==> src/rtl/sdram_dma_ctrl_if.sv <==
// Command, stream and sdram_mac register-port bundle of the SDRAM DMA front end.
// master = the controller, slave = the command source, stream partners and MAC.
interface sdram_dma_ctrl_if;
  logic        cmd_valid;
  logic        cmd_ready;
  logic        cmd_write;
  logic [31:0] cmd_addr;
  logic [7:0]  cmd_nw_m1;
  logic [31:0] s_data;
  logic        s_valid;
  logic        s_ready;
  logic [31:0] m_data;
  logic        m_valid;
  logic        m_ready;
  logic        done;
  logic        err;
  logic [31:0] mac_wd;
  logic [31:0] mac_rd;
  logic [7:0]  mac_addr;
  logic        mac_we;
  logic        mac_we_a;
  logic        mac_we_len;
  logic        mac_busy;

  modport master (
    input  cmd_valid, cmd_write, cmd_addr, cmd_nw_m1, s_data, s_valid, m_ready, mac_rd, mac_busy,
    output cmd_ready, s_ready, m_data, m_valid, done, err, mac_wd, mac_addr, mac_we, mac_we_a, mac_we_len
  );

  modport slave (
    output cmd_valid, cmd_write, cmd_addr, cmd_nw_m1, s_data, s_valid, m_ready, mac_rd, mac_busy,
    input  cmd_ready, s_ready, m_data, m_valid, done, err, mac_wd, mac_addr, mac_we, mac_we_a, mac_we_len
  );
endinterface

==> src/rtl/sdram_dma_ctrl.sv <==
// Command/stream front end for the sdram_mac register port: fills or drains the
// 256x32 MAC buffer and programs the address/length registers, one command at a time.
module sdram_dma_ctrl #(
  parameter int BUSY_TIMEOUT = 64,
  parameter int RD_LATENCY   = 1
) (
  input  logic             clk_i,
  input  logic             rst_i,
  sdram_dma_ctrl_if.master bus_if
);
  localparam logic [2:0] IDLE    = 3'd0;
  localparam logic [2:0] FILL    = 3'd1;
  localparam logic [2:0] SET_A   = 3'd2;
  localparam logic [2:0] SET_LEN = 3'd3;
  localparam logic [2:0] WAIT_HI = 3'd4;
  localparam logic [2:0] WAIT_LO = 3'd5;
  localparam logic [2:0] DRAIN   = 3'd6;
  localparam logic [2:0] FIN     = 3'd7;

  logic [2:0]  state_q, state_d;
  logic        write_q, write_d;
  logic [31:0] addr_q, addr_d;
  logic [7:0]  nw_q, nw_d;
  logic [7:0]  mac_addr_q, mac_addr_d;
  logic [31:0] mac_wd_q, mac_wd_d;
  logic        mac_we_q, mac_we_d;
  logic        mac_we_a_q, mac_we_a_d;
  logic        mac_we_len_q, mac_we_len_d;
  logic        err_q, err_d;
  logic [15:0] cnt_q, cnt_d;
  logic [7:0]  pop_q, pop_d;
  logic        inflight_q, inflight_d;
  logic [1:0]  occ_q, occ_d;
  logic        wptr_q, wptr_d;
  logic        rptr_q, rptr_d;
  logic [31:0] skid_q [2];

  logic       m_valid_w, pop_w, issue_w, cap_w, lat_infl_w;
  logic [2:0] base_w;

  assign m_valid_w  = (state_q == DRAIN) && (occ_q != 2'd0);
  assign pop_w      = m_valid_w && bus_if.m_ready;
  assign lat_infl_w = (RD_LATENCY != 0) && inflight_q;
  // Issue a buffer read only if its word is guaranteed a skid slot when it lands.
  assign base_w     = {1'b0, occ_q} - {2'b00, pop_w} + {2'b00, lat_infl_w};
  assign issue_w    = (state_q == DRAIN) && (cnt_q <= {8'd0, nw_q}) && (base_w < 3'd2);
  assign cap_w      = (RD_LATENCY == 0) ? issue_w : inflight_q;

  always_comb begin
    state_d      = state_q;
    write_d      = write_q;
    addr_d       = addr_q;
    nw_d         = nw_q;
    mac_addr_d   = mac_addr_q;
    mac_wd_d     = mac_wd_q;
    mac_we_d     = 1'b0;
    mac_we_a_d   = 1'b0;
    mac_we_len_d = 1'b0;
    err_d        = err_q;
    cnt_d        = cnt_q;
    pop_d        = pop_q;
    inflight_d   = issue_w;
    occ_d        = occ_q + {1'b0, cap_w} - {1'b0, pop_w};
    wptr_d       = wptr_q ^ cap_w;
    rptr_d       = rptr_q ^ pop_w;
    if (mac_we_q) mac_addr_d = mac_addr_q + 8'd1;
    case (state_q)
      IDLE: if (bus_if.cmd_valid) begin
        write_d    = bus_if.cmd_write;
        addr_d     = bus_if.cmd_addr;
        nw_d       = bus_if.cmd_nw_m1;
        mac_addr_d = 8'd0;
        cnt_d      = 16'd0;
        err_d      = 1'b0;
        state_d    = bus_if.cmd_write ? FILL : SET_A;
      end
      FILL: if (bus_if.s_valid) begin
        mac_we_d = 1'b1;
        mac_wd_d = bus_if.s_data;
        cnt_d    = cnt_q + 16'd1;
        if (cnt_q[7:0] == nw_q) state_d = SET_A;
      end
      SET_A: begin
        mac_we_a_d = 1'b1;
        mac_wd_d   = addr_q;
        state_d    = SET_LEN;
      end
      SET_LEN: begin
        mac_we_len_d = 1'b1;
        mac_wd_d     = {write_q, 22'd0, nw_q, 1'b1};
        cnt_d        = 16'd0;
        state_d      = WAIT_HI;
      end
      WAIT_HI: begin
        if (bus_if.mac_busy) state_d = WAIT_LO;
        else if (cnt_q == 16'(BUSY_TIMEOUT - 1)) begin
          err_d   = 1'b1;
          state_d = FIN;
        end else cnt_d = cnt_q + 16'd1;
      end
      WAIT_LO: if (!bus_if.mac_busy) begin
        if (write_q) state_d = FIN;
        else begin
          state_d    = DRAIN;
          mac_addr_d = 8'd0;
          cnt_d      = 16'd0;
          pop_d      = 8'd0;
        end
      end
      DRAIN: begin
        if (issue_w) begin
          mac_addr_d = mac_addr_q + 8'd1;
          cnt_d      = cnt_q + 16'd1;
        end
        if (pop_w) begin
          pop_d = pop_q + 8'd1;
          if (pop_q == nw_q) state_d = FIN;
        end
      end
      default: state_d = IDLE;
    endcase
  end

  always_ff @(posedge clk_i) begin
    if (rst_i) begin
      state_q      <= IDLE;
      write_q      <= 1'b0;
      addr_q       <= '0;
      nw_q         <= '0;
      mac_addr_q   <= '0;
      mac_wd_q     <= '0;
      mac_we_q     <= 1'b0;
      mac_we_a_q   <= 1'b0;
      mac_we_len_q <= 1'b0;
      err_q        <= 1'b0;
      cnt_q        <= '0;
      pop_q        <= '0;
      inflight_q   <= 1'b0;
      occ_q        <= '0;
      wptr_q       <= 1'b0;
      rptr_q       <= 1'b0;
    end else begin
      state_q      <= state_d;
      write_q      <= write_d;
      addr_q       <= addr_d;
      nw_q         <= nw_d;
      mac_addr_q   <= mac_addr_d;
      mac_wd_q     <= mac_wd_d;
      mac_we_q     <= mac_we_d;
      mac_we_a_q   <= mac_we_a_d;
      mac_we_len_q <= mac_we_len_d;
      err_q        <= err_d;
      cnt_q        <= cnt_d;
      pop_q        <= pop_d;
      inflight_q   <= inflight_d;
      occ_q        <= occ_d;
      wptr_q       <= wptr_d;
      rptr_q       <= rptr_d;
    end
  end

  for (genvar gi = 0; gi < 2; gi++) begin : g_skid
    always_ff @(posedge clk_i) begin
      if (rst_i) skid_q[gi] <= '0;
      else if (cap_w && (wptr_q == 1'(gi))) skid_q[gi] <= bus_if.mac_rd;
    end
  end

  assign bus_if.cmd_ready  = (state_q == IDLE);
  assign bus_if.s_ready    = (state_q == FILL);
  assign bus_if.m_valid    = m_valid_w;
  assign bus_if.m_data     = skid_q[rptr_q];
  assign bus_if.done       = (state_q == FIN);
  assign bus_if.err        = (state_q == FIN) && err_q;
  assign bus_if.mac_wd     = mac_wd_q;
  assign bus_if.mac_addr   = mac_addr_q;
  assign bus_if.mac_we     = mac_we_q;
  assign bus_if.mac_we_a   = mac_we_a_q;
  assign bus_if.mac_we_len = mac_we_len_q;
endmodule
==> src/flat_wrapper.sv <==
// flat-port wrapper written by rule: the top's interface ports become plain ports
module sdram_dma_ctrl_flat 
#(
  parameter int BUSY_TIMEOUT = 64,
  parameter int RD_LATENCY   = 1
)
  (clk_i, rst_i, bus_if_cmd_valid, bus_if_cmd_write, bus_if_cmd_addr, bus_if_cmd_nw_m1, bus_if_s_data, bus_if_s_valid, bus_if_m_ready, bus_if_mac_rd, bus_if_mac_busy, bus_if_cmd_ready, bus_if_s_ready, bus_if_m_data, bus_if_m_valid, bus_if_done, bus_if_err, bus_if_mac_wd, bus_if_mac_addr, bus_if_mac_we, bus_if_mac_we_a, bus_if_mac_we_len);
  sdram_dma_ctrl_if bus_if_i ();
  input  logic clk_i;
  input  logic rst_i;
  input wire logic [$bits(bus_if_i.cmd_valid)-1:0] bus_if_cmd_valid;
  input wire logic [$bits(bus_if_i.cmd_write)-1:0] bus_if_cmd_write;
  input wire logic [$bits(bus_if_i.cmd_addr)-1:0] bus_if_cmd_addr;
  input wire logic [$bits(bus_if_i.cmd_nw_m1)-1:0] bus_if_cmd_nw_m1;
  input wire logic [$bits(bus_if_i.s_data)-1:0] bus_if_s_data;
  input wire logic [$bits(bus_if_i.s_valid)-1:0] bus_if_s_valid;
  input wire logic [$bits(bus_if_i.m_ready)-1:0] bus_if_m_ready;
  input wire logic [$bits(bus_if_i.mac_rd)-1:0] bus_if_mac_rd;
  input wire logic [$bits(bus_if_i.mac_busy)-1:0] bus_if_mac_busy;
  output wire logic [$bits(bus_if_i.cmd_ready)-1:0] bus_if_cmd_ready;
  output wire logic [$bits(bus_if_i.s_ready)-1:0] bus_if_s_ready;
  output wire logic [$bits(bus_if_i.m_data)-1:0] bus_if_m_data;
  output wire logic [$bits(bus_if_i.m_valid)-1:0] bus_if_m_valid;
  output wire logic [$bits(bus_if_i.done)-1:0] bus_if_done;
  output wire logic [$bits(bus_if_i.err)-1:0] bus_if_err;
  output wire logic [$bits(bus_if_i.mac_wd)-1:0] bus_if_mac_wd;
  output wire logic [$bits(bus_if_i.mac_addr)-1:0] bus_if_mac_addr;
  output wire logic [$bits(bus_if_i.mac_we)-1:0] bus_if_mac_we;
  output wire logic [$bits(bus_if_i.mac_we_a)-1:0] bus_if_mac_we_a;
  output wire logic [$bits(bus_if_i.mac_we_len)-1:0] bus_if_mac_we_len;
  assign bus_if_i.cmd_valid = bus_if_cmd_valid;
  assign bus_if_i.cmd_write = bus_if_cmd_write;
  assign bus_if_i.cmd_addr = bus_if_cmd_addr;
  assign bus_if_i.cmd_nw_m1 = bus_if_cmd_nw_m1;
  assign bus_if_i.s_data = bus_if_s_data;
  assign bus_if_i.s_valid = bus_if_s_valid;
  assign bus_if_i.m_ready = bus_if_m_ready;
  assign bus_if_i.mac_rd = bus_if_mac_rd;
  assign bus_if_i.mac_busy = bus_if_mac_busy;
  assign bus_if_cmd_ready = bus_if_i.cmd_ready;
  assign bus_if_s_ready = bus_if_i.s_ready;
  assign bus_if_m_data = bus_if_i.m_data;
  assign bus_if_m_valid = bus_if_i.m_valid;
  assign bus_if_done = bus_if_i.done;
  assign bus_if_err = bus_if_i.err;
  assign bus_if_mac_wd = bus_if_i.mac_wd;
  assign bus_if_mac_addr = bus_if_i.mac_addr;
  assign bus_if_mac_we = bus_if_i.mac_we;
  assign bus_if_mac_we_a = bus_if_i.mac_we_a;
  assign bus_if_mac_we_len = bus_if_i.mac_we_len;
  sdram_dma_ctrl #(.BUSY_TIMEOUT(BUSY_TIMEOUT), .RD_LATENCY(RD_LATENCY)) u_core (.clk_i(clk_i), .rst_i(rst_i), .bus_if(bus_if_i));
endmodule
==> config.mk <==
export PLATFORM = ihp-sg13g2
export DESIGN_NAME = sdram_dma_ctrl_flat
export DESIGN_NICKNAME = d
export VERILOG_FILES = /design/src/rtl/sdram_dma_ctrl_if.sv /design/src/rtl/sdram_dma_ctrl.sv /design/src/flat_wrapper.sv
export SDC_FILE = /design/constraint.sdc
export NUM_CORES = 1
export LEC_CHECK = 0
export BUFFER_PORTS_ARGS = -buffer_cell sg13g2_buf_2
export CORE_UTILIZATION = 56
export CTS_CLUSTER_DIAMETER = 30
export DETAILED_ROUTE_END_ITERATION = 7
export GPL_ROUTABILITY_DRIVEN = 0
export PLACE_DENSITY = 0.82
export SLEW_MARGIN = 20
export SYNTH_ARGS = -nofsm -noshare
export SYNTH_HDL_FRONTEND = slang
export SYNTH_SLANG_ARGS = --single-unit
==> constraint.sdc <==
create_clock -name clk_i -period 1.7 [get_ports clk_i]
set_input_delay 0.34 -clock clk_i [delete_from_list [all_inputs] [get_ports clk_i]]
set_output_delay 0.34 -clock clk_i [all_outputs]
set_load 0.02 [all_outputs]
==> Flow_metrics.wiki, run 1 <==
{| class="wikitable"
! Metric !! Value
|-
| Average cell area after synthesis || 15.80 um2
|-
| Yosys top cell by area || sg13g2_dfrbpq_1
|-
| Setup violators final || 0
|-
| Share of synthesized area occupied by flip-flops and latches || 0.5210
|-
| Violated checks || max-fanout violations
|-
| Number of tap cells added at floorplan || 0
|-
| Final number of hold-violating endpoints || 0
|-
| Area of combinational cells with multiple inputs || 6831 um2
|-
| Yosys warning total || 1
|-
| Boundary pin count || 191
|-
| Cts-stage hold buffer count || 0
|-
| Fin Hold WS || 132.1 ps
|-
| Top cells by instance count after synthesis || 181 x sg13g2_dfrbpq_1, 160 x sg13g2_nand2_1, 133 x sg13g2_a21oi_1, 107 x sg13g2_inv_1, 71 x sg13g2_buf_1
|-
| Highest ir drop seen on vdd || 17860 uV
|-
| Post-Place Cells || 1494
|-
| Crit path buf inv count || 2
|-
| Post-route cell area || 21950 um2
|-
| Number of filler instances in the final layout || 1282
|-
| Remaining antenna violation count || 0
|-
| Placement-stage cell area || 20310 um2
|-
| Type of the tightest min-delay check || in -> reg
|-
| H-tree levels || 5
|-
| Min Clock Period, post-route || 1608 ps
|-
| Pin count of the biggest net entering global routing || 17
|-
| Max-slew violation count || 0
|-
| Prevailing post-synth register cell || sg13g2_dfrbpq_1
|-
| CTS root buffer || sg13g2_buf_8
|-
| Wl on Metal2 || 19.33 mm
|-
| Number of clock sinks || 181
|-
| Critical path's top delay family || buffers and inverters
|-
| Share of the clock period used by the worst path after layout || 0.9457
|-
| Maximum clock insertion buffer count || 3
|-
| Share of post-route cells with drive strength above 1 || 0.1750
|-
| Unrepaired setup endpoints after global routing || true
|-
| Path type of the worst setup path || reg -> out
|-
| Worst setup SP type || flop
|-
| Final wirelength || 36.95 mm
|-
| Register cell area after layout || 8867 um2
|-
| Required time at the endpoint of the critical path || 1360 ps
|-
| FF+latch count, synth || 181
|-
| Wire length of the first global-routing pass || 58.36 mm
|-
| Number of DRC markers after the initial detailed-route iteration || 485
|-
| Metal4 routed WL || 1.951 mm
|-
| Top area cells in the synthesized netlist || sg13g2_dfrbpq_1 52%, sg13g2_a21oi_1 7.1%, sg13g2_nand2_1 6.8%, sg13g2_a22oi_1 4.4%, sg13g2_mux2_1 3.9%
|-
| Via count of the first global-routing pass || 8973
|-
| Setup skew after layout || 11.35 ps
|-
| Run status || complete, but fails checks
|-
| Leakage power total || 617.6 nW
|-
| Amount of wire on Metal3 after detailed routing || 15.67 mm
|-
| Clock insertion delay at the later pin of the skew report || 380 ps
|-
| Initial antenna violation count || 0
|-
| Number of standard cells in the final layout excluding fillers || 1560
|-
| Combined area of all synthesized cells || 17020 um2
|-
| Die boundary width || 209.3 um
|-
| Crit. End Element || output pin
|-
| Total number of placement rows || 45
|-
| CP max-delay cell || sg13g2_dfrbpq_1
|-
| Critical-path cell list || buf_1 -> mux2_1 -> buf_2
|-
| CTS tree || built
|-
| Final-stage net count || 1662
|-
| Reg clk slew, reported paths || 30 ps
|-
| Quantity of I/O buffers inserted on ports || 190
|-
| TritonCTS buffer count || 49
|-
| Worst max-slew margin expressed relative to the limit || 0.8551
|-
| Initial Util || 0.5759
|-
| Vias per inst || 5.623
|-
| Number of detailed-routing iterations run before antenna repair || 4
|-
| Maximum operating frequency || 622.0 MHz
|-
| Dominant cell by count in the synthesized netlist || sg13g2_dfrbpq_1
|-
| Overall via count from detail_route || 8772
|-
| Routed len/inst || 23.69 um
|-
| Die Ht || 209.3 um
|-
| Final antenna diode count || 0
|-
| Power per cell area || 638.2 nW/um2
|-
| Critical path fanouts, max || 8
|-
| Number of standard cells after synthesis || 1077
|-
| Area grow syn2layout || 28.93%
|-
| CP max stage delay || 310 ps
|-
| Post-route core utilization || 0.7425
|-
| Data arrival time of the worst path || 1270 ps
|-
| Detailed-placement wirelength estimate || 28.58 mm
|-
| Aggregate global routing overflow || 0
|-
| Netlist cell types || 33
|-
| Number of max-fanout violations in the final report || 1
|-
| Total routing usage reported by global routing || 0.1117
|-
| Max Cap Violations || 0
|-
| Portion of synthesized cell area occupied by the leading cell type || 0.5210
|-
| Measured slew at the worst slew-check pin || 363.4 ps
|-
| Residual DRC || 0
|-
| Top metal layer carrying routed signals || Metal5
|-
| Core box area || 29560 um2
|-
| Area of the die || 43820 um2
|}
final cells by class:
cell class | instances | share of cell area
Clock inverter | 11 | 0.002728
Sequential cell | 181 | 0.4041
Clock buffer | 49 | 0.06854
Inverter | 107 | 0.02662
Multi-Input combinational cell | 703 | 0.3113
Timing Repair Buffer | 328 | 0.1269
Tie cell | 181 | 0.05986
metal layers:
layer,vias to the layer above,global-route usage
Metal4,2,0.007627
Metal1,4546,-
Metal5,-,0
Metal3,283,0.1668
Metal2,3941,0.2868
through the flow:
stage | power [mW] | worst slack (ps) | setup TNS [ps]
floorplan | 8.774 | 176.7 | 0
global placement | 9.679 | 89.89 | 0
detailed placement | 9.772 | 57.60 | 0
CTS | 13.96 | 34.97 | 0
global route | 14.58 | -9.349 | -21.86
finish | 14.01 | 92.39 | 0
cell families (layout without fill, tap and decap cells):
group | Yosys count | in the layout | share of synthesized area
AOI/OAI and AO/OA | 269 | 269 | 0.1605
xor gates and xnor gates | 22 | 22 | 0.01876
buffers and inverters | 192 | 495 | 0.07836
DFF | 181 | 181 | 0.5210
muxes | 37 | 37 | 0.03945
other | 1 | 181 | 0.0004265
and+or+nand+nor | 375 | 375 | 0.1815
sequential cells by signal, summed over array words and instances, names as in the netlist, 2 cells and up:
signal and cells:
u_core.occ_q 2, u_core.skid_q 64, u_core.bus_if.mac_wd 32, u_core.addr_q 32
u_core.pop_q 8, u_core.nw_q 8, u_core.cnt_q 16, u_core.bus_if.mac_addr 8
u_core.state_q 3
cells in the final DEF, fill, tap and decap left out:
master / synthesis / final
sg13g2_buf_8: 1 / 34
sg13g2_nand4_1: 8 / 8
sg13g2_nor3_1: 46 / 46
sg13g2_nand2b_2: 1 / 1
sg13g2_or2_1: 5 / 5
sg13g2_a22oi_1: 69 / 69
sg13g2_dfrbpq_1: 181 / 181
sg13g2_xnor2_1: 7 / 7
sg13g2_inv_1: 107 / 117
sg13g2_nor2_1: 70 / 69
sg13g2_nor4_1: 7 / 6
sg13g2_nand2_2: 0 / 1
sg13g2_buf_2: 7 / 202
sg13g2_nand3b_1: 2 / 2
sg13g2_buf_16: 2 / 16
sg13g2_and3_1: 2 / 2
sg13g2_xor2_1: 15 / 15
sg13g2_mux2_1: 37 / 37
sg13g2_nor2_2: 2 / 3
sg13g2_buf_1: 71 / 122
sg13g2_tiehi: 1 / 181
sg13g2_a21oi_1: 133 / 133
sg13g2_nand3_1: 18 / 18
sg13g2_buf_4: 4 / 3
sg13g2_nor4_2: 2 / 3
sg13g2_a21oi_2: 9 / 9
sg13g2_nand2b_1: 17 / 17
sg13g2_and2_1: 23 / 23
sg13g2_nor2b_1: 7 / 7
sg13g2_and4_1: 5 / 5
sg13g2_inv_2: 0 / 1
sg13g2_o21ai_1: 30 / 30
sg13g2_nand2_1: 160 / 159
sg13g2_a221oi_1: 10 / 10
sg13g2_a21o_1: 18 / 18
path summary, 6_finish.rpt:
path                        to  cells past startpoint  slack [ps]           startpoint
min reg2reg       u_core.err_q                      2         290         u_core.err_q
min          u_core.addr_q[27]                      3         130  bus_if_cmd_addr[27]
max reg2reg    u_core.cnt_q[9]                      9         100      u_core.cnt_q[3]
max          bus_if_m_data[19]                      3          90        u_core.rptr_q
what timing repair did:
item,in CTS,in global routing
gates resized for setup,1,7
pin swaps,0,3
endpoints found under the setup margin,1,15
setup buffers,0,6
where the power goes:
group | switching (mW) | total, mW | internal [mW]
Sequential | 0.204 | 6.68 | 6.47
Clock | 1.36 | 4.17 | 2.81
Combinational | 2.01 | 3.15 | 1.14
Total | 3.58 | 14.0 | 10.4
worst min-delay path, stage by stage:
cell            delay [ps]
sg13g2_buf_2            60
sg13g2_nand2_1          30
sg13g2_a21oi_1          50
Note: power is estimated with default switching activity, not from simulation.
==> run 2, diff against run 1 <==
- CELL_PAD_IN_SITES_DETAIL_PLACEMENT: not set -> 0
- CELL_PAD_IN_SITES_GLOBAL_PLACEMENT: not set -> 1
- CORE_UTILIZATION: 56 -> 44
- PLACE_DENSITY: 0.82 -> not set
- PLACE_DENSITY_LB_ADDON: not set -> 0.1
==> Flow_metrics.wiki, run 2 (synthesis gave the netlist of run 1 again) <==
{| class="wikitable"
! Metric !! Value
|-
| Leading cell types in the layout, fill and taps excluded || 216 x sg13g2_buf_2, 181 x sg13g2_tiehi, 180 x sg13g2_dfrbpq_1 (was 202 x sg13g2_buf_2, 181 x sg13g2_dfrbpq_1, 181 x sg13g2_tiehi)
|-
| Boundary pin count || 191 (unchanged)
|-
| Quantity of I/O buffers inserted on ports || 190 (unchanged)
|-
| Initial antenna violation count || 0 (unchanged)
|-
| Hold path startpoint || bus_if_cmd_addr[18] (was bus_if_cmd_addr[27])
|-
| Measured slew at the worst slew-check pin || 395.0 ps (was 363.4 ps)
|-
| Number of max-fanout violations in the final report || 1 (unchanged)
|-
| Endpoint of the worst register-to-register path || u_core.cnt_q[4] (was u_core.cnt_q[9])
|-
| Largest Register || u_core.skid_q (unchanged)
|-
| Overall via count from detail_route || 8436 (was 8772)
|-
| Area grow syn2layout || 29.86% (was 28.93%)
|-
| Post-route total power || 14.11 mW (was 14.01 mW)
|-
| Wire length of the first global-routing pass || 57.91 mm (was 58.36 mm)
|-
| Core box area || 37850 um2 (was 29560 um2)
|-
| Reg2reg start || u_core.cnt_q[3] (unchanged)
|-
| Most common cell after layout, fill and taps aside || sg13g2_buf_2 (unchanged)
|-
| Residual DRC || 0 (unchanged)
|-
| Remaining antenna violation count || 0 (unchanged)
|-
| Setup skew after layout || 4.515 ps (was 11.35 ps)
|-
| Pre-CTS worst setup slack || 71.09 ps (was 57.60 ps)
|-
| Reg clk slew, reported paths || 30 ps (about the same)
|-
| Total number of placement rows || 51 (was 45)
|-
| Die boundary width || 231.7 um (was 209.3 um)
|-
| Number of clock sinks || 181 (unchanged)
|-
| Via count of the first global-routing pass || 8687 (was 8973)
|-
| Leakage power total || 1086 nW (was 617.6 nW)
|-
| Final wirelength || 37.69 mm (was 36.95 mm)
|-
| Maximum operating frequency || 625.5 MHz (was 622.0 MHz)
|-
| Final number of hold-violating endpoints || 0 (unchanged)
|-
| CTS tree || built (unchanged)
|-
| Number of detailed-routing iterations run before antenna repair || 4 (unchanged)
|-
| Worst setup SP type || flop (unchanged)
|-
| Share of post-route cells with drive strength above 1 || 0.1862 (was 0.1750)
|-
| Cts-stage hold buffer count || 0 (unchanged)
|-
| Max-slew violation count || 0 (unchanged)
|-
| Final-stage net count || 1670 (was 1662)
|-
| Die Ht || 231.7 um (was 209.3 um)
|-
| Setup violators final || 0 (unchanged)
|-
| Flip-flop count of the largest register, all copies and words added || 64 (unchanged)
|-
| Number of cell instances on the worst register-to-register path || 9 (unchanged)
|-
| Detailed-placement wirelength estimate || 29.82 mm (was 28.58 mm)
|-
| Maximum clock insertion buffer count || 3 (unchanged)
|-
| Clock insertion delay at the later pin of the skew report || 370 ps (was 380 ps)
|-
| Share of the clock period used by the worst path after layout || 0.9405 (was 0.9457)
|-
| Routed len/inst || 24.04 um (was 23.69 um)
|-
| Highest ir drop seen on vdd || 8370 uV (was 17860 uV)
|-
| Power per cell area || 638.5 nW/um2 (was 638.2 nW/um2)
|-
| Worst Setup Slack, final || 101.2 ps (was 92.39 ps)
|-
| Number of tap cells added at floorplan || 0 (unchanged)
|-
| Worst max-slew margin expressed relative to the limit || 0.8424 (was 0.8551)
|-
| Path type of the worst setup path || reg -> out (unchanged)
|-
| Vias per inst || 5.380 (was 5.623)
|-
| Data arrival time of the worst path || 1260 ps (was 1270 ps)
|-
| Crit. End Element || output pin (unchanged)
|-
| Critical path fanouts, max || 8 (unchanged)
|-
| Max Cap Violations || 0 (unchanged)
|-
| Violated checks || max-fanout violations (unchanged)
|-
| Area of the die || 53680 um2 (was 43820 um2)
|-
| Number of DRC markers after the initial detailed-route iteration || 372 (was 485)
|-
| Type of the tightest min-delay check || in -> reg (unchanged)
|-
| Total routing usage reported by global routing || 0.09206 (was 0.1117)
|-
| Final antenna diode count || 0 (unchanged)
|-
| Run status || complete, but fails checks (unchanged)
|-
| Pin count of the biggest net entering global routing || 17 (unchanged)
|-
| Aggregate global routing overflow || 0 (unchanged)
|-
| CTS root buffer || sg13g2_buf_8 (unchanged)
|-
| Flop2flop setup slack || 120 ps (was 100 ps)
|-
| Min Clock Period, post-route || 1599 ps (was 1608 ps)
|-
| Hold Path Depth || 3 (unchanged)
|-
| Fin Hold WS || 137.0 ps (was 132.1 ps)
|-
| Required time at the endpoint of the critical path || 1360 ps (about the same)
|-
| H-tree levels || 5 (unchanged)
|-
| Min-Delay Endpoint || u_core.addr_q[18] (was u_core.addr_q[27])
|-
| TritonCTS buffer count || 49 (unchanged)
|-
| Initial Util || 0.4497 (was 0.5759)
|}
## run 2: changes by cell type in the layout (fill, tap and decap cells not counted), sizes merged
cell / delta
buf: +8
## run 2: timing repair
| item | CTS | global route |
|---|---|---|
| setup buffers | 1 | 7 |
| setup endpoints to repair | 2 | 13 |
| pin swaps | 1 | 3 |
| gates resized for setup | 3 | 5 |
## run 2: critical path, stage by stage (launching register included)
cell	delay (ps)
sg13g2_dfrbpq_1	240
sg13g2_buf_2	170
sg13g2_buf_2	180
sg13g2_mux2_1	200
sg13g2_buf_2	100
## run 2: routing by layer
layer / vias to the layer above / wire (um) / GRT usage
Metal4: 0 / 837 / 0.0005674
Metal3: 127 / 17810 / 0.1566
Metal1: 4554 / - / -
Metal5: - / 0 / 0
Metal2: 3755 / 19040 / 0.2171
## run 2: cell type report
cell class	instances	area, um2
Clock buffer	49	1504
Clock inverter	11	59.88
Fill cell	2159	15740
Inverter	107	584.2
Multi-Input combinational cell	703	6837
Sequential cell	181	8869
Tie cell	181	1314
Timing Repair Buffer	336	2936
## run 2: metrics by stage
step / setup TNS, ps / cells / cell area, um2 / utilization
after global routing: -3.898 / 1568 / 22100 / 0.5840
after CTS: 0 / 1561 / 22010 / 0.5816
after floorplan: 0 / 1257 / 18330 / -
final: 0 / 1568 / 22100 / 0.5840
after global placement: 0 / 1499 / 20420 / 0.5396
after detailed placement: 0 / 1500 / 20430 / 0.5398
## run 2: how the worst max path moves through the flow
stage	from	end	slack, ps	depth (start not counted)
finish	u_core.rptr_q	bus_if_m_data[28]	100	4
global route	u_core.state_q[0]	u_core.bus_if.mac_addr[6]	-2	8
CTS	u_core.state_q[2]	bus_if_err	30	6
detailed placement	u_core.nw_q[5]	u_core.cnt_q[1]	70	8
global placement	u_core.nw_q[5]	u_core.cnt_q[1]	120	8
floorplan	u_core.nw_q[7]	u_core.cnt_q[2]	180	9
## run 2: report_power, final
part | total (mW) | internal, mW | switching [mW]
registers | 6.70 | 6.47 | 0.222
clock network | 4.21 | 2.81 | 1.40
logic | 3.20 | 1.21 | 2.00
==> run 3, diff against run 2 <==
- CELL_PAD_IN_SITES_DETAIL_PLACEMENT: 0 -> 1
- CELL_PAD_IN_SITES_GLOBAL_PLACEMENT: 1 -> 2
- CORE_UTILIZATION: 44 -> 36
==> Flow_metrics.wiki, run 3 (synthesis gave the netlist of run 1 again) <==
{| class="wikitable"
! Metric !! Value
|-
| Run status || complete, but fails checks (unchanged)
|-
| Violated checks || max-fanout violations, negative setup slack (was max-fanout violations)
|-
| Setup violators final || 4 (was 0)
|-
| Remaining antenna violation count || 0 (unchanged)
|-
| Post-route core utilization || 0.4717 (was 0.5840)
|-
| Aggregate global routing overflow || 0 (unchanged)
|-
| Worst Setup Slack, final || -12.02 ps (was 101.2 ps)
|-
| Setup skew after layout || 5.107 ps (was 4.515 ps)
|-
| Highest ir drop seen on vdd || 15570 uV (was 8370 uV)
|-
| Final antenna diode count || 0 (unchanged)
|-
| Share of post-route cells with drive strength above 1 || 0.1745 (was 0.1862)
|-
| Data arrival time of the worst path || 1970 ps (was 1260 ps)
|-
| Flip-flop count of the largest register, all copies and words added || 64 (unchanged)
|-
| Via count of the first global-routing pass || 9427 (was 8687)
|-
| CTS tree || built (unchanged)
|-
| Power per cell area || 641.0 nW/um2 (was 638.5 nW/um2)
|-
| Unrepaired setup endpoints after global routing || true
|-
| Die boundary width || 252.4 um (was 231.7 um)
|-
| Crit. End Element || flop (was output pin)
|-
| Overall via count from detail_route || 8444 (was 8436)
|-
| Die Ht || 252.4 um (was 231.7 um)
|-
| Vias per inst || 5.378 (was 5.380)
|-
| Type of the tightest min-delay check || in -> reg (unchanged)
|-
| CP max stage delay || 250 ps (was 240 ps)
|-
| Post-route total power || 14.14 mW (was 14.11 mW)
|-
| Leakage power total || 1515 nW (was 1086 nW)
|-
| Number of clock sinks || 181 (unchanged)
|-
| Number of max-fanout violations in the final report || 1 (unchanged)
|-
| Post-Place Cells || 1501 (was 1500)
|-
| Final wirelength || 41.89 mm (was 37.69 mm)
|-
| Initial antenna violation count || 0 (unchanged)
|-
| Clock insertion delay at the later pin of the skew report || 370 ps (about the same)
|-
| H-tree levels || 5 (unchanged)
|-
| Maximum operating frequency || 584.1 MHz (was 625.5 MHz)
|-
| Wire length of the first global-routing pass || 64.26 mm (was 57.91 mm)
|-
| Max-slew violation count || 0 (unchanged)
|-
| Initial Util || 0.3641 (was 0.4497)
|-
| Max Cap Violations || 0 (unchanged)
|-
| TritonCTS buffer count || 49 (unchanged)
|-
| Total number of placement rows || 57 (was 51)
|-
| Worst path most repeated cell || sg13g2_a221oi_1 (was sg13g2_buf_2)
|-
| Area of the die || 63730 um2 (was 53680 um2)
|-
| Most common cell after layout, fill and taps aside || sg13g2_buf_2 (unchanged)
|-
| Final-stage net count || 1672 (was 1670)
|-
| Pin count of the biggest net entering global routing || 17 (unchanged)
|-
| Maximum clock insertion buffer count || 3 (unchanged)
|-
| Final number of hold-violating endpoints || 0 (unchanged)
|-
| Detailed-placement wirelength estimate || 32.74 mm (was 29.82 mm)
|-
| Register cell area after layout || 8869 um2 (unchanged)
|-
| Quantity of I/O buffers inserted on ports || 190 (unchanged)
|-
| Total routing usage reported by global routing || 0.08621 (was 0.09206)
|-
| Measured slew at the worst slew-check pin || 305.6 ps (was 395.0 ps)
|-
| Residual DRC || 0 (unchanged)
|-
| Pre-CTS worst setup slack || 53.34 ps (was 71.09 ps)
|-
| Boundary pin count || 191 (unchanged)
|-
| Number of filler instances in the final layout || 3283 (was 2159)
|-
| Routed len/inst || 26.68 um (was 24.04 um)
|-
| Area grow syn2layout || 29.55% (was 29.86%)
|-
| Core box area || 46750 um2 (was 37850 um2)
|-
| Number of tap cells added at floorplan || 0 (unchanged)
|-
| CTS root buffer || sg13g2_buf_8 (unchanged)
|-
| Fin Hold WS || 138.6 ps (was 137.0 ps)
|-
| CP max-delay cell || sg13g2_a221oi_1 (was sg13g2_dfrbpq_1)
|-
| Critical path fanouts, max || 6 (was 8)
|-
| Reg clk slew, reported paths || 30 ps (about the same)
|-
| Number of DRC markers after the initial detailed-route iteration || 314 (was 372)
|-
| Largest Register || u_core.skid_q (unchanged)
|-
| Share of the clock period used by the worst path after layout || 1.007 (was 0.9405)
|-
| Cts-stage hold buffer count || 0 (unchanged)
|-
| Area of combinational cells with multiple inputs || 6838 um2 (was 6837 um2)
|-
| Number of detailed-routing iterations run before antenna repair || 4 (unchanged)
|-
| Leading cell types in the layout, fill and taps excluded || 201 x sg13g2_buf_2, 181 x sg13g2_tiehi, 180 x sg13g2_dfrbpq_1 (was 216 x sg13g2_buf_2, 181 x sg13g2_tiehi, 180 x sg13g2_dfrbpq_1)
|-
| Critical-path cell list || nand2b_1 -> nand4_1 -> nor4_2 -> a221oi_1 -> buf_1 -> a221oi_1 -> buf_4 -> buf_2 -> a21o_1 (was buf_2 -> buf_2 -> mux2_1 -> buf_2)
|-
| Number of standard cells in the final layout excluding fillers || 1570 (was 1568)
|-
| Required time at the endpoint of the critical path || 1950 ps (was 1360 ps)
|-
| Path type of the worst setup path || reg -> reg (was reg -> out)
|-
| Worst max-slew margin expressed relative to the limit || 0.8781 (was 0.8424)
|-
| Min Clock Period, post-route || 1712 ps (was 1599 ps)
|-
| Worst setup SP type || flop (unchanged)
|}
-- run 3: worst paths after layout --
path	cells after the start	from	endpoint	slack (ps)
setup reg to reg	9	u_core.cnt_q[6]	u_core.cnt_q[5]	-10
hold / removal	3	bus_if_cmd_addr[9]	u_core.addr_q[9]	140
hold reg to reg	2	u_core.err_q	u_core.err_q	290
setup / recovery	9	u_core.cnt_q[6]	u_core.cnt_q[5]	-10
-- run 3: layout make-up --
class,count,area share
tie,181,0.05957
timing repair buffer,338,0.1307
clock buffer,49,0.06821
multi-input combinational,703,0.3101
clock inverter,11,0.002715
inverter,107,0.02650
sequential,181,0.4022
-- run 3: routing by layer --
layer	wire length, um	global-route usage	up-vias
Metal1	-	-	4552
Metal2	21650	0.2028	3832
Metal3	19660	0.1462	60
Metal4	577	0.001354	0
Metal5	0	0	-
-- run 3: worst max-delay path: cells and delay by family, from the launching register on --
kind	cells	cell delay, ps
simple gates	3	520
buf+inv	3	400
flops	1	210
compound gates	3	480
-- run 3: where the power goes --
group	internal, mW	total, mW	switching [mW]
Sequential	6.47	6.69	0.216
Combinational	1.15	3.19	2.04
Clock	2.81	4.25	1.44
-- run 3: timing repair --
item	in CTS	in global routing
setup buffers	0	9
setup endpoints to repair	0	22
gates resized for setup	0	8
-- run 3: stage by stage --
step                instance area [um2]  TNS, ps
floorplan                         18330        0
finish                            22050   -38.08
global placement                  20380        0
global route                      22050    -1347
CTS                               21940        0
detailed placement                20380        0
